Note: the PDK is modified. The flow below ran on ASAP7 with modified .lib files, in which the cells' delays, pin capacitances and power were randomly rescaled. The results are therefore not those of the original ASAP7. The other PDK files (.lef, .gds, wire RC) are unchanged.

## src/rtl/sent_tx_pkg.sv

```systemverilog
// Shared definitions for the SENT transmit frame path: format codes,
// nibble type codes, FSM state codes, CRC4 table and data packing.
package sent_tx_pkg;

    // Frame format select codes (mode_i / load_bit_o)
    localparam logic [2:0] MODE_OFF      = 3'b000;
    localparam logic [2:0] MODE_2X12     = 3'b001;
    localparam logic [2:0] MODE_12_A     = 3'b010;
    localparam logic [2:0] MODE_12_INV_A = 3'b011;
    localparam logic [2:0] MODE_12_INV_B = 3'b100;
    localparam logic [2:0] MODE_12_B     = 3'b101;
    localparam logic [2:0] MODE_14_10    = 3'b110;
    localparam logic [2:0] MODE_16_8     = 3'b111;

    // Nibble type codes seen by the pulse generator
    localparam logic [1:0] NIB_SYNC   = 2'b00;
    localparam logic [1:0] NIB_STATUS = 2'b01;
    localparam logic [1:0] NIB_DATA   = 2'b10;
    localparam logic [1:0] NIB_CRC    = 2'b11;

    // CRC register start value for every frame
    localparam logic [3:0] CRC_SEED = 4'h5;

    // Frame sequencer states
    localparam logic [2:0] ST_IDLE   = 3'd0;
    localparam logic [2:0] ST_REQ    = 3'd1;
    localparam logic [2:0] ST_SYNC   = 3'd2;
    localparam logic [2:0] ST_STATUS = 3'd3;
    localparam logic [2:0] ST_DATA   = 3'd4;
    localparam logic [2:0] ST_CRC    = 3'd5;

    // CRC4 lookup for polynomial x^4+x^3+x^2+1, indexed by the current CRC
    function automatic logic [3:0] crc4_table(input logic [3:0] idx);
        logic [3:0] t;
        case (idx)
            4'd0:    t = 4'd0;
            4'd1:    t = 4'd13;
            4'd2:    t = 4'd7;
            4'd3:    t = 4'd10;
            4'd4:    t = 4'd14;
            4'd5:    t = 4'd3;
            4'd6:    t = 4'd9;
            4'd7:    t = 4'd4;
            4'd8:    t = 4'd1;
            4'd9:    t = 4'd12;
            4'd10:   t = 4'd6;
            4'd11:   t = 4'd11;
            4'd12:   t = 4'd15;
            4'd13:   t = 4'd2;
            4'd14:   t = 4'd8;
            default: t = 4'd5;
        endcase
        return t;
    endfunction

    // Number of data nibbles carried by each format
    function automatic logic [2:0] nib_count(input logic [2:0] mode);
        logic [2:0] n;
        case (mode)
            MODE_2X12, MODE_14_10, MODE_16_8: n = 3'd6;
            MODE_12_INV_A, MODE_12_INV_B:     n = 3'd4;
            MODE_12_A, MODE_12_B:             n = 3'd3;
            default:                          n = 3'd0;
        endcase
        return n;
    endfunction

    // Left-aligned data word; the most significant nibble is sent first
    function automatic logic [23:0] pack_data(input logic [2:0]  mode,
                                              input logic [15:0] f1,
                                              input logic [11:0] f2);
        logic [23:0] w;
        case (mode)
            MODE_2X12:                    w = {f1[11:0], f2};
            MODE_14_10:                   w = {f1[13:0], f2[9:0]};
            MODE_16_8:                    w = {f1, f2[7:0]};
            MODE_12_A, MODE_12_B:         w = {f1[11:0], 12'h000};
            MODE_12_INV_A, MODE_12_INV_B: w = {f1[11:0], ~f1[11:8], 8'h00};
            default:                      w = 24'h000000;
        endcase
        return w;
    endfunction

endpackage

```

## src/rtl/sent_tx_crc4.sv

```systemverilog
// One combinational SENT CRC4 step: crc_out = nib_in ^ T[crc_in].
// Feeding nib_in = 0 gives the final zero-nibble augmentation.
module sent_tx_crc4
    import sent_tx_pkg::*;
(
    input  logic [3:0] crc_in,
    input  logic [3:0] nib_in,
    output logic [3:0] crc_out
);

    assign crc_out = nib_in ^ crc4_table(crc_in);

endmodule

```

## src/rtl/sent_tx_frame_ctrl.sv

```systemverilog
// SENT transmit frame sequencer: requests fast-channel data, packs it into
// nibbles, runs the CRC4 and streams sync/status/data/CRC nibbles over a
// valid/ready handshake to the pulse generator.
module sent_tx_frame_ctrl
    import sent_tx_pkg::*;
#(
    parameter int REQ_TIMEOUT = 64,
    parameter int TMO_W       = 7
) (
    input  logic        clk_tx,
    input  logic        reset_n_tx,
    input  logic        enable_i,
    input  logic [2:0]  mode_i,
    input  logic [3:0]  status_nib_i,
    output logic [2:0]  load_bit_o,
    input  logic        done_pre_data_i,
    input  logic [15:0] data_f1_i,
    input  logic [11:0] data_f2_i,
    output logic [3:0]  nib_o,
    output logic [1:0]  nib_type_o,
    output logic        nib_valid_o,
    input  logic        nib_ready_i,
    output logic        frame_done_o,
    output logic        frame_err_o,
    output logic        busy_o
);

    // Last REQ count before the request is abandoned
    localparam logic [TMO_W-1:0] TMO_LAST = TMO_W'(REQ_TIMEOUT - 1);

    logic [2:0]       state;
    logic [2:0]       mode_q;
    logic [3:0]       status_q;
    logic [23:0]      shift_q;
    logic [2:0]       nib_cnt;
    logic [TMO_W-1:0] tmo_cnt;
    logic [3:0]       crc_q;
    logic [3:0]       crc_nib_in;
    logic [3:0]       crc_next;
    logic             start_ok;
    logic             accept;

    assign start_ok = enable_i && (mode_i != MODE_OFF);
    assign accept   = nib_valid_o && nib_ready_i;
    assign busy_o   = (state != ST_IDLE);

    // In CRC state the step runs with a zero nibble, giving T[crc] as the checksum
    assign crc_nib_in = (state == ST_DATA) ? shift_q[23:20] : 4'h0;

    sent_tx_crc4 u_crc4 (
        .crc_in  (crc_q),
        .nib_in  (crc_nib_in),
        .crc_out (crc_next)
    );

    // Decode the offered nibble and the data request purely from registered state
    always_comb begin
        load_bit_o  = MODE_OFF;
        nib_o       = 4'h0;
        nib_type_o  = NIB_SYNC;
        nib_valid_o = 1'b0;
        case (state)
            ST_REQ: begin
                load_bit_o = mode_q;
            end
            ST_SYNC: begin
                nib_valid_o = 1'b1;
                nib_type_o  = NIB_SYNC;
            end
            ST_STATUS: begin
                nib_valid_o = 1'b1;
                nib_o       = status_q;
                nib_type_o  = NIB_STATUS;
            end
            ST_DATA: begin
                nib_valid_o = 1'b1;
                nib_o       = shift_q[23:20];
                nib_type_o  = NIB_DATA;
            end
            ST_CRC: begin
                nib_valid_o = 1'b1;
                nib_o       = crc_next;
                nib_type_o  = NIB_CRC;
            end
            default: begin
                load_bit_o = MODE_OFF;
            end
        endcase
    end

    // Frame sequencing, data capture/shift, CRC accumulation and status pulses
    always_ff @(posedge clk_tx or negedge reset_n_tx) begin
        if (!reset_n_tx) begin
            state        <= ST_IDLE;
            mode_q       <= MODE_OFF;
            status_q     <= 4'h0;
            shift_q      <= 24'h000000;
            nib_cnt      <= 3'd0;
            tmo_cnt      <= '0;
            crc_q        <= CRC_SEED;
            frame_done_o <= 1'b0;
            frame_err_o  <= 1'b0;
        end else begin
            frame_done_o <= 1'b0;
            frame_err_o  <= 1'b0;
            case (state)
                ST_IDLE: begin
                    if (start_ok) begin
                        mode_q   <= mode_i;
                        status_q <= status_nib_i;
                        tmo_cnt  <= '0;
                        state    <= ST_REQ;
                    end
                end
                ST_REQ: begin
                    if (done_pre_data_i) begin
                        shift_q <= pack_data(mode_q, data_f1_i, data_f2_i);
                        nib_cnt <= nib_count(mode_q);
                        tmo_cnt <= '0;
                        state   <= ST_SYNC;
                    end else if (tmo_cnt == TMO_LAST) begin
                        frame_err_o <= 1'b1;
                        tmo_cnt     <= '0;
                        state       <= ST_IDLE;
                    end else begin
                        tmo_cnt <= tmo_cnt + 1'b1;
                    end
                end
                ST_SYNC: begin
                    if (accept) begin
                        state <= ST_STATUS;
                    end
                end
                ST_STATUS: begin
                    if (accept) begin
                        state <= ST_DATA;
                    end
                end
                ST_DATA: begin
                    if (accept) begin
                        shift_q <= {shift_q[19:0], 4'h0};
                        crc_q   <= crc_next;
                        nib_cnt <= nib_cnt - 1'b1;
                        if (nib_cnt == 3'd1) begin
                            state <= ST_CRC;
                        end
                    end
                end
                ST_CRC: begin
                    if (accept) begin
                        frame_done_o <= 1'b1;
                        crc_q        <= CRC_SEED;
                        if (start_ok) begin
                            mode_q   <= mode_i;
                            status_q <= status_nib_i;
                            tmo_cnt  <= '0;
                            state    <= ST_REQ;
                        end else begin
                            state <= ST_IDLE;
                        end
                    end
                end
                default: begin
                    state <= ST_IDLE;
                end
            endcase
        end
    end

endmodule

```

## config.mk

```make
export PLATFORM = asap7
export DESIGN_NAME = sent_tx_frame_ctrl
export DESIGN_NICKNAME = d
export VERILOG_FILES = /design/src/rtl/sent_tx_pkg.sv /design/src/rtl/sent_tx_crc4.sv /design/src/rtl/sent_tx_frame_ctrl.sv
export SDC_FILE = /design/constraint.sdc
export NUM_CORES = 1
export LEC_CHECK = 0
export BUFFER_PORTS_ARGS = -buffer_cell BUFx3_ASAP7_75t_R
export CAP_MARGIN = 30
export CORE_MARGIN = 1.5
export CORE_UTILIZATION = 54
export CORNER = TC
export DETAILED_ROUTE_END_ITERATION = 12
export PLACE_DENSITY = 0.86
export REMOVE_ABC_BUFFERS = 1
export SKIP_CTS_REPAIR_TIMING = 1
export SYNTH_ARGS = -nofsm -noshare
export SYNTH_HDL_FRONTEND = slang
export SYNTH_SLANG_ARGS = --single-unit
export TC_NLDM_LIB_FILES = /design/modified/asap7sc7p5t_AO_RVT_TT_nldm_211120.lib /design/modified/asap7sc7p5t_INVBUF_RVT_TT_nldm_220122.lib /design/modified/asap7sc7p5t_OA_RVT_TT_nldm_211120.lib /design/modified/asap7sc7p5t_SIMPLE_RVT_TT_nldm_211120.lib /design/modified/asap7sc7p5t_SEQ_RVT_TT_nldm_220123.lib
```

## constraint.sdc

```tcl
# times in ps, capacitances in fF
create_clock -name clk_tx -period 680 [get_ports clk_tx]
set_clock_uncertainty 5 [all_clocks]
set_input_delay 136 -clock clk_tx [delete_from_list [all_inputs] [get_ports clk_tx]]
set_output_delay 136 -clock clk_tx [all_outputs]
set_load 5 [all_outputs]
```

## asap7_excerpts/config.mk

```make
# Excerpt of asap7/config.mk
# The design's config.mk overrides what is set with ?=.
export DONT_USE_CELLS          = *x1p*_ASAP7* *xp*_ASAP7*
export DONT_USE_CELLS          += SDF* ICG*
export MIN_ROUTING_LAYER       ?= M2
export MIN_CLK_ROUTING_LAYER   ?= M4
export MAX_ROUTING_LAYER       ?= M7
```

## asap7_excerpts/tech.lef

```lef
# Excerpt of asap7/lef/asap7_tech_1x_201209.lef
LAYER M1
  TYPE ROUTING ;
  DIRECTION VERTICAL ;
  PITCH 0.036 ;
  WIDTH 0.018 ;
END M1
LAYER M2
  TYPE ROUTING ;
  DIRECTION HORIZONTAL ;
  WIDTH 0.018 ;
  PITCH 0.045 0.036 ;
END M2
LAYER M3
  TYPE ROUTING ;
  DIRECTION VERTICAL ;
  PITCH 0.036 ;
  WIDTH 0.018 ;
END M3
LAYER M4
  TYPE ROUTING ;
  DIRECTION HORIZONTAL ;
  PITCH 0.048 ;
  WIDTH 0.024 ;
END M4
LAYER M5
  TYPE ROUTING ;
  DIRECTION VERTICAL ;
  PITCH 0.048 ;
  WIDTH 0.024 ;
END M5
LAYER M6
  TYPE ROUTING ;
  DIRECTION HORIZONTAL ;
  PITCH 0.064 ;
  WIDTH 0.032 ;
END M6
LAYER M7
  TYPE ROUTING ;
  DIRECTION VERTICAL ;
  PITCH 0.064 ;
  WIDTH 0.032 ;
  TYPE ROUTING ;
  DIRECTION VERTICAL ;
END M7
# Excerpt of asap7/lef/asap7sc7p5t_28_R_1x_220121a.lef
SITE asap7sc7p5t
  CLASS CORE ;
  SIZE 0.054 BY 0.270 ;
END asap7sc7p5t
```

## asap7_excerpts/setRC.tcl

```tcl
# Excerpt of asap7/setRC.tcl
# Resistance in kohm and capacitance in fF, per um of wire. Final timing uses extracted values instead.
set_layer_rc -layer M2 -resistance 4.62311E-02 -capacitance 1.84542E-01
set_layer_rc -layer M3 -resistance 3.63251E-02 -capacitance 1.53955E-01
set_layer_rc -layer M4 -resistance 2.03083E-02 -capacitance 1.89434E-01
set_layer_rc -layer M5 -resistance 1.93005E-02 -capacitance 1.71593E-01
set_layer_rc -layer M6 -resistance 1.18619E-02 -capacitance 1.76146E-01
set_layer_rc -layer M7 -resistance 1.25311E-02 -capacitance 1.47030E-01
set_wire_rc -signal -resistance 3.23151E-02 -capacitance 1.73323E-01
set_wire_rc -clock -resistance 5.13971E-02 -capacitance 1.44549E-01
```

## asap7_excerpts/modified/cells.lib

```liberty
/* modified .lib (not the original values) */
/* An excerpt, not the whole library; the values are the modified ones that the flow read. Cells:
   for some kinds of gate, the type with the most instances after synthesis of run 1. Some cells of
   the worst setup path after layout of run 1 are included. Some of that path's arcs have their
   delay table, with only the index points near the path's slews and loads. Where several tables fit
   an arc's edges, the slowest sets its delay; tables that set no delay on this path are left out.
   Further tables are examples, with their first few index points only. Units and nominal
   conditions, the same in each file, are given once. Other cells, attributes and tables are
   omitted. */
/* /design/modified/asap7sc7p5t_AO_RVT_TT_nldm_211120.lib (modified) */
library (asap7sc7p5t_AO_RVT_TT_nldm_211120) {
  delay_model : table_lookup;
  capacitive_load_unit (1,ff);
  leakage_power_unit : "1pW";
  time_unit : "1ps";
  voltage_unit : "1V";
  nom_voltage : 0.7;
  lu_table_template (delay_template_7x7_x1) {
    variable_1 : input_net_transition;
    variable_2 : total_output_net_capacitance;
  }
  power_lut_template (power_template_7x7_x1) {
    variable_1 : input_transition_time;
    variable_2 : total_output_net_capacitance;
  }
  cell (AO21x1_ASAP7_75t_R) {
    area : 0.08748;
    leakage_power () {
      value : 332.452;
    }
    pin (Y) {
      direction : output;
      function : "(A1 * A2) + (B)";
      timing () {
        related_pin : "B";
        timing_sense : positive_unate;
        timing_type : combinational;
        when : "(!A1 * A2)";
        cell_rise (delay_template_7x7_x1) {
          index_1 ("20, 40");
          index_2 ("0.72, 1.44, 2.88");
          values ( \
            "16.0802, 18.7773, 23.8792", \
            "19.6878, 22.4276, 27.5844" \
          );
        }
      }
      internal_power () {
        related_pin : "B";
        when : "(!A1 * !A2)";
        rise_power (power_template_7x7_x1) {
          index_1 ("5, 10, 20");
          index_2 ("0.72, 1.44");
          values ( \
            "0.0970291, 0.100921", \
            "0.0930355, 0.0967075", \
            "0.0891226, 0.0922173" \
          );
        }
      }
    }
    pin (A1) {
      direction : input;
      capacitance : 0.600507;
      rise_capacitance : 0.600507;
      fall_capacitance : 0.591277;
    }
    pin (A2) {
      direction : input;
      capacitance : 0.615622;
      rise_capacitance : 0.615622;
      fall_capacitance : 0.615179;
    }
    pin (B) {
      direction : input;
      capacitance : 0.616396;
      rise_capacitance : 0.609671;
      fall_capacitance : 0.616396;
    }
  }
}
/* /design/modified/asap7sc7p5t_INVBUF_RVT_TT_nldm_220122.lib (modified) */
library (asap7sc7p5t_INVBUF_RVT_TT_nldm_211120) {
  lu_table_template (delay_template_7x7_x1) {
    variable_1 : input_net_transition;
    variable_2 : total_output_net_capacitance;
  }
  cell (BUFx2_ASAP7_75t_R) {
    area : 0.0729;
    leakage_power () {
      value : 257.845;
    }
    pin (Y) {
      direction : output;
      function : "A";
    }
    pin (A) {
      direction : input;
      capacitance : 0.470166;
      rise_capacitance : 0.470166;
      fall_capacitance : 0.470122;
    }
  }
  cell (BUFx3_ASAP7_75t_R) {
    area : 0.08748;
    pin (Y) {
      direction : output;
      function : "A";
      timing () {
        related_pin : "A";
        timing_sense : positive_unate;
        timing_type : combinational;
        cell_rise (delay_template_7x7_x1) {
          index_1 ("5, 10");
          index_2 ("2.88, 5.76");
          values ( \
            "18.985, 23.5018", \
            "20.8683, 25.3823" \
          );
        }
        cell_fall (delay_template_7x7_x1) {
          index_1 ("10, 20, 40");
          index_2 ("11.52, 23.04, 46.08");
          values ( \
            "33.1659, 46.7522, 73.5791", \
            "36.8894, 50.4631, 77.2618", \
            "43.9934, 57.4391, 84.1922" \
          );
        }
      }
    }
    pin (A) {
      direction : input;
      capacitance : 0.554039;
      rise_capacitance : 0.554039;
      fall_capacitance : 0.554018;
    }
  }
  cell (INVx1_ASAP7_75t_R) {
    area : 0.04374;
    leakage_power () {
      value : 78.7846;
    }
    pin (Y) {
      direction : output;
      function : "!A";
    }
    pin (A) {
      direction : input;
      capacitance : 0.564134;
      rise_capacitance : 0.564134;
      fall_capacitance : 0.563879;
    }
  }
  cell (INVx4_ASAP7_75t_R) {
    area : 0.08748;
    pin (Y) {
      direction : output;
      function : "!A";
      timing () {
        related_pin : "A";
        timing_sense : negative_unate;
        timing_type : combinational;
        cell_fall (delay_template_7x7_x1) {
          index_1 ("160, 320");
          index_2 ("2.88, 5.76");
          values ( \
            "23.0266, 32.6775", \
            "29.0306, 42.3248" \
          );
        }
      }
    }
    pin (A) {
      direction : input;
      capacitance : 2.12617;
      rise_capacitance : 2.12585;
      fall_capacitance : 2.12617;
    }
  }
}
/* /design/modified/asap7sc7p5t_OA_RVT_TT_nldm_211120.lib (modified) */
library (asap7sc7p5t_OA_RVT_TT_nldm_211120) {
  lu_table_template (delay_template_7x7_x1) {
    variable_1 : input_net_transition;
    variable_2 : total_output_net_capacitance;
  }
  power_lut_template (power_template_7x7_x1) {
    variable_1 : input_transition_time;
    variable_2 : total_output_net_capacitance;
  }
  cell (OA21x2_ASAP7_75t_R) {
    area : 0.10206;
    leakage_power () {
      value : 234.725;
    }
    pin (Y) {
      direction : output;
      function : "(A1 * B) + (A2 * B)";
      internal_power () {
        related_pin : "B";
        when : "(!A1 * A2)";
        rise_power (power_template_7x7_x1) {
          index_1 ("5, 10, 20");
          index_2 ("1.44, 2.88");
          values ( \
            "0.16305, 0.17093", \
            "0.159574, 0.167216", \
            "0.155646, 0.159184" \
          );
        }
      }
    }
    pin (A1) {
      direction : input;
      capacitance : 0.726636;
      rise_capacitance : 0.71676;
      fall_capacitance : 0.726636;
    }
    pin (A2) {
      direction : input;
      capacitance : 0.766207;
      rise_capacitance : 0.76494;
      fall_capacitance : 0.766207;
    }
    pin (B) {
      direction : input;
      capacitance : 0.750177;
      rise_capacitance : 0.750177;
      fall_capacitance : 0.740295;
    }
  }
  cell (OAI22x1_ASAP7_75t_R) {
    area : 0.1458;
    pin (Y) {
      direction : output;
      function : "(!A1 * !A2) + (!B1 * !B2)";
      timing () {
        related_pin : "B1";
        timing_sense : negative_unate;
        timing_type : combinational;
        when : "(A1 * A2 * !B2)";
        cell_rise (delay_template_7x7_x1) {
          index_1 ("40, 80");
          index_2 ("0.72, 1.44");
          values ( \
            "17.6637, 20.694", \
            "22.7051, 26.4915" \
          );
        }
      }
    }
    pin (A1) {
      direction : input;
      capacitance : 1.40205;
      rise_capacitance : 1.38103;
      fall_capacitance : 1.40205;
    }
    pin (A2) {
      direction : input;
      capacitance : 1.58274;
      rise_capacitance : 1.58274;
      fall_capacitance : 1.58024;
    }
    pin (B1) {
      direction : input;
      capacitance : 1.28216;
      rise_capacitance : 1.27996;
      fall_capacitance : 1.28216;
    }
    pin (B2) {
      direction : input;
      capacitance : 1.46954;
      rise_capacitance : 1.46954;
      fall_capacitance : 1.44925;
    }
  }
}
/* /design/modified/asap7sc7p5t_SIMPLE_RVT_TT_nldm_211120.lib (modified) */
library (asap7sc7p5t_SIMPLE_RVT_TT_nldm_211120) {
  lu_table_template (delay_template_7x7_x1) {
    variable_1 : input_net_transition;
    variable_2 : total_output_net_capacitance;
  }
  cell (AND2x2_ASAP7_75t_R) {
    area : 0.08748;
    leakage_power () {
      value : 232.168;
    }
    pin (Y) {
      direction : output;
      function : "(A * B)";
      timing () {
        related_pin : "A";
        timing_sense : positive_unate;
        timing_type : combinational;
        cell_rise (delay_template_7x7_x1) {
          index_1 ("5, 10");
          index_2 ("1.44, 2.88, 5.76");
          values ( \
            "25.7043, 30.4441, 38.6792", \
            "27.3066, 32.0321, 40.2989" \
          );
        }
      }
    }
    pin (A) {
      direction : input;
      capacitance : 0.575158;
      rise_capacitance : 0.575158;
      fall_capacitance : 0.559423;
    }
    pin (B) {
      direction : input;
      capacitance : 0.626323;
      rise_capacitance : 0.62597;
      fall_capacitance : 0.626323;
    }
  }
  cell (NAND2x1_ASAP7_75t_R) {
    area : 0.08748;
    leakage_power () {
      value : 213.491;
    }
    pin (Y) {
      direction : output;
      function : "(!A) + (!B)";
      timing () {
        related_pin : "A";
        timing_sense : negative_unate;
        timing_type : combinational;
        cell_rise (delay_template_7x7_x1) {
          index_1 ("5, 10");
          index_2 ("0.72, 1.44");
          values ( \
            "11.4148, 14.6754", \
            "13.3018, 16.6694" \
          );
        }
      }
    }
    pin (A) {
      direction : input;
      capacitance : 1.04959;
      rise_capacitance : 1.04959;
      fall_capacitance : 1.01121;
    }
    pin (B) {
      direction : input;
      capacitance : 1.04975;
      rise_capacitance : 1.04817;
      fall_capacitance : 1.04975;
    }
  }
  cell (NOR2x1_ASAP7_75t_R) {
    area : 0.08748;
    leakage_power () {
      value : 177.256;
    }
    pin (Y) {
      direction : output;
      function : "(!A * !B)";
      timing () {
        related_pin : "A";
        timing_sense : negative_unate;
        timing_type : combinational;
        cell_rise (delay_template_7x7_x1) {
          index_1 ("5, 10, 20");
          index_2 ("0.72, 1.44, 2.88");
          values ( \
            "8.45149, 11.0064, 16.0395", \
            "9.82071, 12.3957, 17.455", \
            "11.9946, 14.86, 19.9464" \
          );
        }
      }
    }
    pin (A) {
      direction : input;
      capacitance : 1.19162;
      rise_capacitance : 1.14685;
      fall_capacitance : 1.19162;
    }
    pin (B) {
      direction : input;
      capacitance : 1.21044;
      rise_capacitance : 1.21044;
      fall_capacitance : 1.2075;
    }
  }
  cell (OR3x1_ASAP7_75t_R) {
    area : 0.08748;
    leakage_power () {
      value : 231.16;
    }
    pin (Y) {
      direction : output;
      function : "(A) + (B) + (C)";
      timing () {
        related_pin : "A";
        timing_sense : positive_unate;
        timing_type : combinational;
        cell_fall (delay_template_7x7_x1) {
          index_1 ("20, 40, 80");
          index_2 ("0.72, 1.44, 2.88");
          values ( \
            "38.8492, 43.5482, 51.2953", \
            "46.0178, 50.823, 58.6538", \
            "56.7182, 61.6376, 69.6898" \
          );
        }
      }
    }
    pin (A) {
      direction : input;
      capacitance : 0.656575;
      rise_capacitance : 0.656575;
      fall_capacitance : 0.654247;
    }
    pin (B) {
      direction : input;
      capacitance : 0.613899;
      rise_capacitance : 0.601335;
      fall_capacitance : 0.613899;
    }
    pin (C) {
      direction : input;
      capacitance : 0.614216;
      rise_capacitance : 0.60048;
      fall_capacitance : 0.614216;
    }
  }
  cell (TIEHIx1_ASAP7_75t_R) {
    area : 0.04374;
    leakage_power () {
      value : 1.69229;
    }
    pin (H) {
      direction : output;
      function : "1";
    }
  }
  cell (XNOR2x2_ASAP7_75t_R) {
    area : 0.16038;
    leakage_power () {
      value : 617.362;
    }
    pin (Y) {
      direction : output;
      function : "(A * B) + (!A * !B)";
      timing () {
        related_pin : "A";
        timing_sense : positive_unate;
        timing_type : combinational;
        when : "B";
        cell_rise (delay_template_7x7_x1) {
          index_1 ("5, 10, 20");
          index_2 ("1.44, 2.88");
          values ( \
            "21.6738, 25.3315", \
            "22.8165, 26.4738", \
            "25.0416, 28.6868" \
          );
        }
      }
    }
    pin (A) {
      direction : input;
      capacitance : 0.826757;
      rise_capacitance : 0.823134;
      fall_capacitance : 0.826757;
    }
    pin (B) {
      direction : input;
      capacitance : 0.799296;
      rise_capacitance : 0.799296;
      fall_capacitance : 0.710404;
    }
  }
}
/* /design/modified/asap7sc7p5t_SEQ_RVT_TT_nldm_220123.lib (modified) */
library (asap7sc7p5t_SEQ_RVT_TT_nldm_220123) {
  lu_table_template (delay_template_7x7) {
    variable_1 : input_net_transition;
    variable_2 : total_output_net_capacitance;
  }
  power_lut_template (passive_power_template_7x1) {
    variable_1 : input_transition_time;
  }
  cell (DFFASRHQNx1_ASAP7_75t_R) {
    area : 0.37908;
    leakage_power () {
      value : 646.363;
    }
    pin (QN) {
      direction : output;
      function : "IQN";
      timing () {
        related_pin : "CLK";
        timing_sense : non_unate;
        timing_type : rising_edge;
        cell_rise (delay_template_7x7) {
          index_1 ("40, 80");
          index_2 ("11.52, 23.04");
          values ( \
            "127.736, 179.26", \
            "136.606, 188.097" \
          );
        }
      }
    }
    pin (CLK) {
      direction : input;
      capacitance : 0.532334;
      rise_capacitance : 0.532334;
      fall_capacitance : 0.53026;
      internal_power () {
        when : "(!D * !RESETN * !SETN * !QN)";
        rise_power (passive_power_template_7x1) {
          index_1 ("5, 10");
          values ( \
            "0.261674, 0.258826" \
          );
        }
      }
    }
    pin (D) {
      direction : input;
      capacitance : 0.645931;
      rise_capacitance : 0.645931;
      fall_capacitance : 0.642568;
    }
    pin (RESETN) {
      direction : input;
      capacitance : 0.850758;
      rise_capacitance : 0.850758;
      fall_capacitance : 0.847923;
    }
    pin (SETN) {
      direction : input;
      capacitance : 1.24137;
      rise_capacitance : 1.23883;
      fall_capacitance : 1.24137;
    }
    ff (IQN,IQNN) {
      clear : "!SETN";
      clocked_on : "CLK";
      next_state : "!D";
      preset : "!RESETN";
    }
  }
}
```

(results with the modified .lib)
; Word level (Yosys, flattened, before mapping)
; Memories as Yosys holds them, arrays and structs flattened.
; Index checks and enable logic that the tools add are counted.
[classes]
n_reduce_logical = 18
n_mux = 42
n_bitwise = 2
addsub = 2
n_eq_ne = 22
[op_table]
columns = cell, n
row1 = 24-bit one-hot mux with 5 select lines, 1
row2 = 24-bit two-way mux, 2
row3 = 24-bit one-hot mux with 2 select lines, 1
row4 = 3-bit two-way mux, 13
row5 = 7-bit two-way mux, 4
row6 = 7-bit one-hot mux with 3 select lines, 1
row7 = 4-bit two-way mux, 5
row8 = "3-bit == test, second input constant", 6
row9 = 3-bit one-hot mux with 6 select lines, 1
row10 = 4-bit one-hot mux with 2 select lines, 2
row11 = "3-bit by 2-bit == test with 1-bit output, second input constant", 4
row12 = "2-bit != test, second input constant", 6
row13 = 3-bit one-hot mux with 2 select lines, 2
row14 = 4-bit one-hot mux with 3 select lines, 1
row15 = "3-bit by 1-bit == test with 1-bit output, second input constant", 3
row16 = 3-bit one-hot mux with 3 select lines, 1
row17 = 3-bit nonzero test, 3
row18 = "7-bit by 1-bit adder with 7-bit output, second input constant", 1
row19 = "7-bit by 6-bit == test with 1-bit output, second input constant", 1
row20 = 1-bit two-way mux, 7
row21 = 7-bit AND reduction, 1
row22 = 2-bit one-hot mux with 3 select lines, 1
row23 = 3-bit AND reduction, 2
row24 = 2-bit nonzero test, 3
row25 = other kinds (11), 14
[word_totals]
register_bits = 50
wordCells = 96
out_inout_bits = 13
input_bits = 40
n_memories = 1
romBits = 64
[memory_table]
columns = name, words, width, read_ports, rd_clocked_by_memory_dff, wr, line_no
row1 = (name not given), 16, 4, 1, 0, 0, sent_tx_pkg.sv:35  ; case (idx)

; Logic depth before layout (Yosys ltp)
; Gate-level depths: netlist of run 1.
[depth]
word_depth = 6
depth_mapped = 8
mapped_depth_nobuf = 6

; By module
; From an unflattened synthesis of run 1, not the netlist that was laid out.
[hier_totals]
cells_unflattened = 336
area_unflattened_um2 = 47.662
[modules_own_cells]
columns = module, seq_area_each_um2, area_per_inst_um2, cells_per_inst, instances
row1 = sent_tx_frame_ctrl, 18.954, 46.102, 327, 1
row2 = sent_tx_crc4, 0.000, 1.560, 9, 1

; Least setup slack after synthesis of run 1
; Ideal clock, no wire load.
[synth_path]
path_type = register to output
startpoint = reg state[1]
endpoint = out nib_o[0]
stages_incl_launch_ff = 8
n_path_buf = 3
path_slack_ps = 281.5
t_required_ps = 539.0
arrival_ps = 257.5
cell_sequence = DFFASRHQNx1 BUFx12f INVx4 OR3x1 BUFx3 BUFx4f OAI22x1 AO21x1
[synth_via]
elab_chain_len = 4
word_cells_on_any_way = 6
cone_classes = eq/ne (3) / mux (2) / bitwise (1)
[synth_rtl]
columns = item, line_no
row1 = start: declaration, sent_tx_frame_ctrl.sv:31  ; logic [2:0] state;
row2 = start signal: assignment, sent_tx_frame_ctrl.sv:94  ; state <= ST_IDLE;
row3 = start signal: assignment, sent_tx_frame_ctrl.sv:112  ; state <= ST_REQ;
row4 = start signal: assignment, sent_tx_frame_ctrl.sv:120  ; state <= ST_SYNC;
row5 = 3-bit == test, "sent_tx_frame_ctrl.sv:48, sent_tx_frame_ctrl.sv:62"
row6 = 4-bit two-way mux, sent_tx_frame_ctrl.sv:48  ; assign crc_nib_in = (state == ST_DATA) ? shift_q[23:20] : 4'h0;
row7 = 4-bit XOR, sent_tx_crc4.sv:11  ; assign crc_out = nib_in ^ crc4_table(crc_in);
row8 = 4-bit one-hot mux with 3 select lines (*), sent_tx_frame_ctrl.sv:62  ; case (state)
row9 = end: declaration, sent_tx_frame_ctrl.sv:19  ; output logic [3:0] nib_o,
; Mark *: on every way between the ends. The rest lies on a longest branch, timed or not.

; Final worst setup path of run 1
; Same ends and word-level chain as after synthesis.

; Cells and area after synthesis of run 1, for the excerpt's cell types
[synth_cells_by_type]
columns = lib_cell, n, area_um2
row1 = DFFASRHQNx1, 50, 18.954
row2 = OA21x2, 30, 3.062
row3 = AO21x1, 30, 2.624
row4 = INVx1, 28, 1.225
row5 = OR3x1, 17, 1.487
row6 = NAND2x1, 14, 1.225
row7 = AND2x2, 13, 1.137
row8 = BUFx2, 13, 0.948
row9 = NOR2x1, 12, 1.050
row10 = BUFx3, 8, 0.700
row11 = OAI22x1, 6, 0.875
row12 = XNOR2x2, 5, 0.802
row13 = INVx4, 2, 0.175
row14 = TIEHIx1, 1, 0.044
row15 = types not in the excerpt (22), 129, 15.586
row16 = all cells, 358, 49.893

; Slew, load and delay along the final worst setup path of run 1
; Extracted parasitics: loads include the wires, and delays are computed at the effective capacitance, not at the whole load.
[layout_launch]
path_type = register to output
launch_clock_arrival_ps = 60.3
[layout_arcs]
columns = lib_cell, arc, edges, input_wire_delay_ps, in_slew_ps, load_cap_fF, cell_delay_ps, out_arrival_ps
row1 = DFFASRHQNx1, CLK->QN, rise->rise, 0.0, 45.1, 15.03, 143.8, 204.1
row2 = INVx4, A->Y, rise->fall, 0.9, 164.9, 4.72, 29.3, 234.3
row3 = OR3x1, A->Y, fall->fall, 0.3, 39.8, 0.57, 44.9, 279.5
row4 = BUFx3, A->Y, fall->fall, 0.0, 15.5, 25.58, 48.7, 328.2
row5 = OAI22x1, B1->Y, fall->rise, 3.8, 73.6, 1.03, 23.4, 355.5
row6 = AO21x1, B->Y, rise->rise, 0.2, 29.0, 0.67, 17.5, 373.2
row7 = BUFx3, A->Y, rise->rise, 0.1, 9.7, 5.25, 24.2, 397.4
[layout_path_end]
arrival_ps = 398.0
t_required_ps = 539.0
path_slack_ps = 141.0

(results with the modified .lib)
==> metrics.md, run 1 <==
| Metric | Value |
|---|---|
| Die W | `12.6 um` |
| Yosys top cell by area | `DFFASRHQNx1` |
| Antenna diode count | `0` |
| Worst skew pair latency | `between 60 and 70 ps` |
| Register Area | `19.0 um2` |
| Worst vdd ir | `between 3 and 4 mV` |
| Initial DRC count | `112` |
| Synthesis Warnings | `1` |
| RSZ-0062 raised after global routing | `no` |
| Antenna Violating Nets Remaining | `0` |
| Status | `completed` |
| Req. time, crit path | `about 540 ps` |
| Detailed placement HPWL | `743 um` |
| TritonCTS Buffers | `5` |
| Vias in the first global route | `around 3400` |
| I/O Pins | `between 50 and 60` |
| Slew Viols, Final | `0` |
| Critical path peak fanout | `31` |
| Routed WL per cell | `1.98 um` |
| Clk sinks | `50` |
| First-pass GRT wire length | `1640 um` |
| Final wirelength | `between 1000 and 1500 um` |
| F_max | `1860 MHz` |
| Initial core utilization | `between 50 and 60%` |
| Most common cell after layout, fill and taps aside | `BUFx3` |
| Worst Path Arrival | `398 ps` |
| Multi-input gate area | `26.5 um2` |
| RR Endpoint | `shift_q[3]` |
| H-tree levels | `2` |
| Mapped cell area | `approximately 50 um2` |
| Worst Setup End Kind | `primary output` |
| Die Ht | `~13 um` |
| Cell count after synthesis | `358` |
| IO buf count | `52` |
| Synth Register Bits | `50` |
| Commonest cells after routing, fill and taps aside | `BUFx3 (56), DFFASRHQNx1 (50), TIEHIx1 (50)` |
| Die area | `159 um2` |
| CTS tree | `built` |
| Gr ovfl total | `0` |
| Hold endpoint | `shift_q[15]` |
| Min-Delay Path Depth | `1` |
| Synth cell types | `36` |
| R2r setup slk | `270 ps` |
| Placement Setup Slack | `roughly 220 ps` |
| Kind of critical path | `flop to primary output` |
| Avg Synthesized Cell Area | `between 0.1 and 0.15 um2` |
| Final-report setup violation count | `0` |
| Clk slew on worst S/H paths | `a little over 50 ps` |
| DRC errors left | `0` |
| Endpoints failing hold | `0` |
| RR Startpoint | `state[0]` |
| Slew at the pin with the worst max-slew slack | `226 ps` |
| TritonRoute pass-1 iters | `4` |
| Critical Path Source | `state[1]` |
| Ratio of cells with drive above 1 in the final layout | `between 30% and 40%` |
| Layout net count | `478` |
| Fillers | `roughly 500` |
| Setup WS post-layout | `between 100 and 150 ps` |
| Core Region | `90.3 um2` |
| Placed cells | `501` |
| Total power | `between 0.5 and 0.6 mW` |
| Sum Neg Setup Slack | `0 ps` |
| Final non-filler cell total | `between 500 and 600` |
| Area grow syn2layout | `13.0%` |
| Global Route Usage Sum | `approximately 7.6%` |
| Largest cells by area after synthesis | `DFFASRHQNx1 (38%), OA21x2 (6.1%), OA211x2 (6.1%), AO21x1 (5.3%), OAI21x1 (4.9%)` |
| Number of vias per cell | `7.42` |
| Seq/Total Area, Yosys | `38.0%` |
| Max_cap viols | `0` |
| Crit start category | `flop` |
| Yosys top cell area share | `38.0%` |
| Placement Rows | `35` |
| Clock root cell | `BUFx2` |
| Reg2reg path depth | `5` |
| Max-slew headroom | `29.5%` |
| Largest net degree at the start of global routing | `51` |
| Min-Delay Path Class | `flop to flop` |
| Final Cycle Share | `between 70% and 80%` |
| Max Buffers Root-to-Sink | `2` |
| Crit path time final | `539 ps` |
| PD cells | `10500 nW/um2` |
| Vias | `3768` |
| Min-delay src | `shift_q[15]` |
| Pleak | `about 79 nW` |
| Routability Congestion | `0.526` |
## sequential cells by signal, indices dropped and copies added, names as in the netlist
register,flops
crc_q,4
frame_done_o,1
frame_err_o,1
mode_q,3
nib_cnt,3
shift_q,24
state,3
status_q,4
tmo_cnt,7
## synthesized netlist by cell type
library cell,number
AND3x2,2
AO21x2,3
AO22x1,7
BUFx6f,4
TIEHIx1,1
OA211x2,26
AO21x1,30
OR3x1,17
OR4x1,2
BUFx2,13
BUFx12f,1
OAI22x1,6
NOR2x1,12
XOR2x2,5
OR2x2,2
INVx1,28
OR3x2,1
DFFASRHQNx1,50
BUFx4f,4
NAND2x1,14
INVx3,1
AO211x2,1
INVx4,2
NAND2x2,1
AND3x1,8
OA21x2,30
BUFx3,8
XNOR2x2,5
OR5x1,1
AOI21x1,18
AO221x1,8
AND4x1,2
OAI21x1,21
AOI22x1,2
AND2x2,13
AO32x1,9
## metal layers
metal | part of all wire [%] | vias to the layer above | routed length [um] | GRT usage (%)
M7 | 0 | - | 0 | 0
M6 | 0 | 0 | 0 | 0
M5 | 5.3 | 0 | 53 | 3.03
M4 | 9.6 | 51 | 96 | 1.62
M3 | 51 | 273 | 512 | 15.7
M2 | 34 | 2048 | 343 | 16.4
M1 | - | 1396 | - | -
## worst max-delay path, stage by stage, from the launching register on
cell         delay, ps
DFFASRHQNx1        144
INVx4               29
OR3x1               45
BUFx3               49
OAI22x1             23
AO21x1              17
BUFx3               24
## where the power goes
part,internal (mW),switching [mW]
clock network,0.0117,0.0276
logic,0.159,0.201
registers,0.133,0.0590
## how the worst max path moves through the flow
| stage | to | cells past startpoint |
|---|---|---|
| 4_1_cts | nib_o[0] | 6 |
| 2_1_floorplan | nib_o[0] | 4 |
| 5_1_grt | nib_o[0] | 6 |
| 3_3_place_gp | nib_o[2] | 6 |
| 3_5_place_dp | nib_o[0] | 6 |
| 6_report | nib_o[0] | 6 |
## area by class of cell
class,instances,area share [%]
Multi-Input combinational cell,246,46.9
Sequential cell,50,33.6
Timing Repair Buffer,54,8.38
Tie cell,50,3.88
Tap cell,70,3.62
Inverter,31,2.61
Clock buffer,7,0.957
## per-stage QoR
stage               instance area, um2  hold slack (ps)  utilization [%]
finish                            56.4             55.2             62.4
global route                      56.4             56.9             62.4
CTS                               56.4             55.1             62.4
detailed placement                55.8             58.2             61.8
global placement                  55.8             57.7             61.8
floorplan                         49.1             55.9                -
## kinds of logic after synthesis
family                    Yosys count  share of synthesized area, %
AOI/OAI and AO/OA                 161                          36.3
xor gates and xnor gates           10                          3.21
buffers and inverters              61                          8.88
DFF                                50                          38.0
other                               1                        0.0877
and+or+nand+nor                    75                          13.5
Note: power is estimated with default switching activity, not from simulation.
==> run 2: changes to the inputs <==
ABC_AREA = 1   (was default)
CORE_UTILIZATION = 53   (was 54)
PLACE_DENSITY = 0.87   (was 0.86)
clock period = 445 ps   (was 680 ps; I/O delays follow)
(results with the modified .lib)
==> run 2 against run 1 <==
Compared with the run above:
- synthesized area rose by 8.8%
- final area up 10%
- register-to-register slack worse by 220 ps
- sequential power up 35%
- first-iteration DRC count is 29% lower
- clock power grew 63%
- die area increased by 8.2%
- worst setup slack got worse by 120 ps
- largest cell class unchanged
==> metrics.md, run 2 <==
| Metric | Value |
|---|---|
| Critical Path Max Stage Delay | `84 ps` |
| Clk sinks | `50` |
| Crit start category | `flop` |
| Largest Register | `shift_q` |
| Combinational share of power | `66.2%` |
| I/O Pins | `between 50 and 60` |
| Max_cap viols | `0` |
| NetSw | `0.519 mW` |
| Synth Register Bits | `50` |
| Pleak | `87.0 nW` |
| Vias | `3891` |
| Placement Setup Slack | `54.2 ps` |
| Most common cell after layout, fill and taps aside | `INVx1` |
| Placed inst area | `61.1 um2` |
| Setup WS post-layout | `about 16 ps` |
| Endpoints failing hold | `0` |
| Routability Congestion | `0.557` |
| Worst-path cell with the longest stage delay | `DFFASRHQNx1` |
| Final Util | `between 60 and 70%` |
| Slew Viols, Final | `0` |
| Slew at the pin with the worst max-slew slack | `between 150 and 200 ps` |
| Largest cells by area after synthesis | `DFFASRHQNx1 (35%), AOI21x1 (11%), NOR2x1 (8.1%), OAI21x1 (5.4%), INVx1 (5.2%)` |
| First-pass GRT wire length | `1750 um` |
| Number of vias per cell | `6.84` |
| F_max | `2330 MHz` |
| Placed cells | `approximately 560` |
| DRC errors left | `0` |
| Internal power | `0.437 mW` |
| Area grow syn2layout | `14.4%` |
| Clk slew on worst S/H paths | `between 50 and 60 ps` |
| Vias in the first global route | `3624` |
| Req. time, crit path | `351 ps` |
| Sum Neg Setup Slack | `0 ps` |
| Antenna diode count | `0` |
| Yosys top cell area share | `34.9%` |
| Largest register FFs | `24` |
| Die Ht | `13.1 um` |
| Final Cycle Share | `96.4%` |
| Yosys top cell by area | `DFFASRHQNx1` |
| Worst-path cell chain | `INVx1, NOR2x1, NAND2x1, NOR2x1, AO221x1, BUFx3` |
| Ratio of cells with drive above 1 in the final layout | `a little over a fifth` |
| Gr ovfl total | `0` |
| Min-Delay Path Class | `input port to async pin` |
| CTS tree | `built` |
| Net Sw Frac | `54.3%` |
| Max Buffers Root-to-Sink | `2` |
| PD cells | `15400 nW/um2` |
| Routed WL per cell | `1.84 um` |
| IO buf count | `52` |
| Mapped cell area | `approximately 54 um2` |
| Avg Synthesized Cell Area | `0.134 um2` |
| Top cells by count, synth | `INVx1 (64), AOI21x1 (52), DFFASRHQNx1 (50), NOR2x1 (50), AO21x1 (30)` |
| Part of the power in registers | `27.1%` |
| Part of the power in the clock network | `6.7%` |
| Status | `completed` |
| Initial core utilization | `53.8%` |
| Clock root cell | `BUFx2` |
| TritonCTS Buffers | `5` |
| Cell count after synthesis | `404` |
| Global Route Usage Sum | `7.39%` |
| Final non-filler cell total | `~570` |
| Worst vdd ir | `5.04 mV` |
| Synthesis Warnings | `1` |
| Final-report setup violation count | `0` |
| Cell with the most instances after synthesis | `INVx1` |
| Kind of critical path | `flop to primary output` |
| Commonest cells after routing, fill and taps aside | `INVx1 (64), BUFx3 (60), AOI21x1 (52)` |
| Seq/Total Area, Yosys | `between 30% and 40%` |
| Antenna Violating Nets Remaining | `0` |
| Crit path time final | `429 ps` |
| Placement Rows | `37` |
| Ys async rst share | `100%` |
| TritonRoute pass-1 iters | `3` |
| Primary FF master, synth | `DFFASRHQNx1` |
| Critical path peak fanout | `5` |
| Layout net count | `536` |
| CP most frequent cell | `NOR2x1` |
| Regs by FF count | `shift_q x24, tmo_cnt x7` |
| Cell area after layout | `~62 um2` |
| Worst Path Arrival | `335 ps` |
| Max-slew headroom | `39.1%` |
| RSZ-0062 raised after global routing | `no` |
| H-tree levels | `2` |
| Detailed placement HPWL | `817 um` |
| Synth cell types | `31` |
| Initial DRC count | `79` |
| Core Region | `101 um2` |
| Largest net degree at the start of global routing | `37` |
| Worst skew pair latency | `62 ps` |
| Die area | `172 um2` |
| Die W | `13.1 um` |
| Final wirelength | `1050 um` |
| Worst Setup End Kind | `primary output` |
## run 2: per-stage QoR
| step | hold WS [ps] | total power [mW] |
|---|---|---|
| 4_1_cts | 22.8 | 0.949 |
| 2_1_floorplan | 54.1 | 0.782 |
| 3_5_place_dp | 57.8 | 0.887 |
| 5_1_grt | 20.3 | 0.994 |
| 3_3_place_gp | 58.2 | 0.877 |
| 6_report | 20.8 | 0.957 |
## run 2: per-layer routing
layer	up-vias	part of all wire, %	wire length, um	GRT usage [%]
M7	-	0	0	0
M6	0	0	0	0
M5	0	2.5	26	1.60
M4	28	11	119	1.94
M3	292	49	512	14.7
M2	2114	37	387	17.7
M1	1457	-	-	-
## run 2: critical path, delay by kind of cell, from the launching register on
| family | cells | cell delay, ps |
|---|---|---|
| compound gates | 1 | 28 |
| buf+inv | 2 | 65 |
| flops | 1 | 84 |
| simple gates | 3 | 94 |
## run 2: power groups by stage
stage	combinational [mW]	sequential (mW)	clock, mW
after floorplan	0.522	0.261	0
after detailed placement	0.619	0.269	0
after global placement	0.610	0.267	0
after CTS	0.621	0.264	0.0643
final	0.634	0.259	0.0641
after global routing	0.664	0.263	0.0679
## run 2: layout make-up
type | count | area [um2]
tap | 74 | 2.16
fill | 500 | 38.8
timing repair buffer | 62 | 5.54
sequential | 50 | 19.0
multi-input combinational | 261 | 29.7
clock buffer | 6 | 0.569
inverter | 66 | 2.95
tie | 50 | 2.19
## run 2: logic make-up after synthesis
group	synth area share, %
AND/OR/NAND/NOR	19.0
other	0.0806
AO/OA/AOI/OAI	31.4
buffers and inverters	10.2
flip-flops	34.9
XOR/XNOR	4.43
## run 2: final timing paths
kind,end,slack [ps],cells after the start,startpoint
min,shift_q[4],21,1,reset_n_tx
max,nib_o[0],16,6,state[2]
max reg2reg,shift_q[4],48,8,state[1]
max in group asynchronous,shift_q[21],309,2,reset_n_tx
min reg2reg,shift_q[17],57,1,shift_q[17]
min in group clk_tx,status_q[1],28,3,status_nib_i[1]
==> run 3: changes to the inputs <==
CELL_PAD_IN_SITES_DETAIL_PLACEMENT = 0   (was default)
CELL_PAD_IN_SITES_GLOBAL_PLACEMENT = 2   (was default)
CORE_UTILIZATION = 35   (was 53)
CTS_CLUSTER_SIZE = 14   (was default)
TNS_END_PERCENT = 30   (was default)
(results with the modified .lib)
==> run 3 against run 2 <==
Compared with the run above:
- cell count increased by 2.8%
- first-iteration DRC count shrank 42%
- highest routed layer unchanged
- largest power group unchanged
- largest cell class unchanged
- maximum frequency up 1.1%
==> metrics.md, run 3 (synthesis gave the netlist of run 2 again) <==
| Metric | Value |
|---|---|
| Pleak | `87.8 nW` |
| Critical path peak fanout | `6` |
| Req. time, crit path | `351 ps` |
| Placement Rows | `45` |
| Core Region | `151 um2` |
| Crit. path cell count | `5` |
| Worst-path cell chain | `INVx1, NAND2x2, NOR2x1, AO221x1, BUFx3` |
| Antenna Violating Nets Remaining | `0` |
| Routed WL per cell | `1.92 um` |
| Crit path time final | `around 420 ps` |
| Layout net count | `534` |
| Min-Delay Path Class | `input port to async pin` |
| F_max | `2360 MHz` |
| IO buf count | `52` |
| Final-report setup violation count | `0` |
| Die Ht | `15.5 um` |
| DRC errors left | `0` |
| Detailed placement HPWL | `851 um` |
| Number of vias per cell | `6.47` |
| Reg2reg path depth | `8` |
| Area grow syn2layout | `15.7%` |
| Regs by FF count | `shift_q x24, tmo_cnt x7` |
| CTS tree | `built` |
| Endpoints failing hold | `0` |
| Worst Setup End Kind | `primary output` |
| Gr ovfl total | `0` |
| Kind of critical path | `flop to primary output` |
| H-tree levels | `2` |
| Worst Path Arrival | `330 ps` |
| WL M3 | `525 um` |
| Routability Congestion | `~0.53` |
| Ratio of cells with drive above 1 in the final layout | `between 20% and 30%` |
| Final Cycle Share | `95.4%` |
| Largest Register | `shift_q` |
| Register Area | `19.0 um2` |
| First-pass GRT wire length | `between 1500 and 2000 um` |
| Slew Viols, Final | `0` |
| TritonRoute pass-1 iters | `3` |
| Worst-path cell with the longest stage delay | `DFFASRHQNx1` |
| Status | `completed` |
| Initial core utilization | `a little over a third` |
| Final Util | `about two fifths` |
| Global Route Usage Sum | `5.88%` |
| Largest register FFs | `24` |
| Sum Neg Setup Slack | `0 ps` |
| Placed inst area | `between 60 and 70 um2` |
| I/O Pins | `53` |
| Largest net degree at the start of global routing | `38` |
| Slew at the pin with the worst max-slew slack | `between 150 and 200 ps` |
| Clk sinks | `50` |
| Fillers | `804` |
| Max Buffers Root-to-Sink | `2` |
| RSZ-0062 raised after global routing | `no` |
| Cell area after layout | `between 60 and 70 um2` |
| Final wirelength | `1120 um` |
| TritonCTS Buffers | `5` |
| Initial DRC count | `46` |
| Wl on M2 | `470 um` |
| Critical Path Max Stage Delay | `99 ps` |
| Vias in the first global route | `3609` |
| Worst skew pair latency | `67 ps` |
| PD cells | `15400 nW/um2` |
| Die W | `15.5 um` |
| Max-slew headroom | `between 40% and 50%` |
| WL M4 | `97 um` |
| Clock root cell | `BUFx4` |
| Clk slew on worst S/H paths | `34 ps` |
| Die area | `239 um2` |
| Commonest cells after routing, fill and taps aside | `INVx1 (64), BUFx3 (57), AOI21x1 (52)` |
| CP top delay family | `flip-flops` |
| Most common cell after layout, fill and taps aside | `INVx1` |
| Max_cap viols | `0` |
| CP Buf/Inv Count | `2` |
| Worst vdd ir | `3.27 mV` |
| Crit start category | `flop` |
| Multi-input gate area | `29.8 um2` |
| Antenna diode count | `0` |
| Vias | `3783` |
==> run 3: per-stage QoR <==
step	hold slack [ps]	power, mW	setup WS (ps)	std cells
global route	21.9	1.01	2.77	585
finish	24.4	0.969	20.7	585
global placement	58.0	0.887	82.0	577
floorplan	54.1	0.782	-22.5	427
detailed placement	58.2	0.892	80.5	577
CTS	29.2	0.973	1.75	585
==> run 3: path summary, 6_finish.rpt <==
| check | startpoint | to | slack [ps] |
|---|---|---|---|
| setup / recovery | state[0] | nib_o[3] | 21 |
| hold / removal | reset_n_tx | shift_q[4] | 24 |
| setup reg to reg | state[1] | shift_q[6] | 74 |
| hold reg to reg | shift_q[20] | shift_q[20] | 57 |
| max in group asynchronous | reset_n_tx | state[0] | 303 |
| min in group clk_tx | status_nib_i[1] | status_q[1] | 30 |
==> run 3: area by class of cell <==
cell class	instances	area share, %
Multi-Input combinational cell	261	47.4
Sequential cell	50	30.2
Timing Repair Buffer	60	8.64
Inverter	66	4.69
Tap cell	90	4.18
Tie cell	50	3.48
Clock buffer	6	1.14
Clock inverter	2	0.279
==> run 3: metal layers <==
metal  track usage (%)  vias to the layer above  part of all wire (%)
M1                   -                     1455                     -
M5                1.61                        0                   2.6
M3                11.1                      179                    47
M6                   0                        0                     0
M2                13.7                     2124                    42
M7                   0                        -                     0
M4                2.19                       25                   8.7
==> run 3: where the power goes <==
part	internal [mW]	switching, mW	leakage, nW	total, mW
clock network	0.0315	0.0506	2.02	0.0821
logic	0.215	0.411	66.3	0.626
registers	0.200	0.0603	19.5	0.260
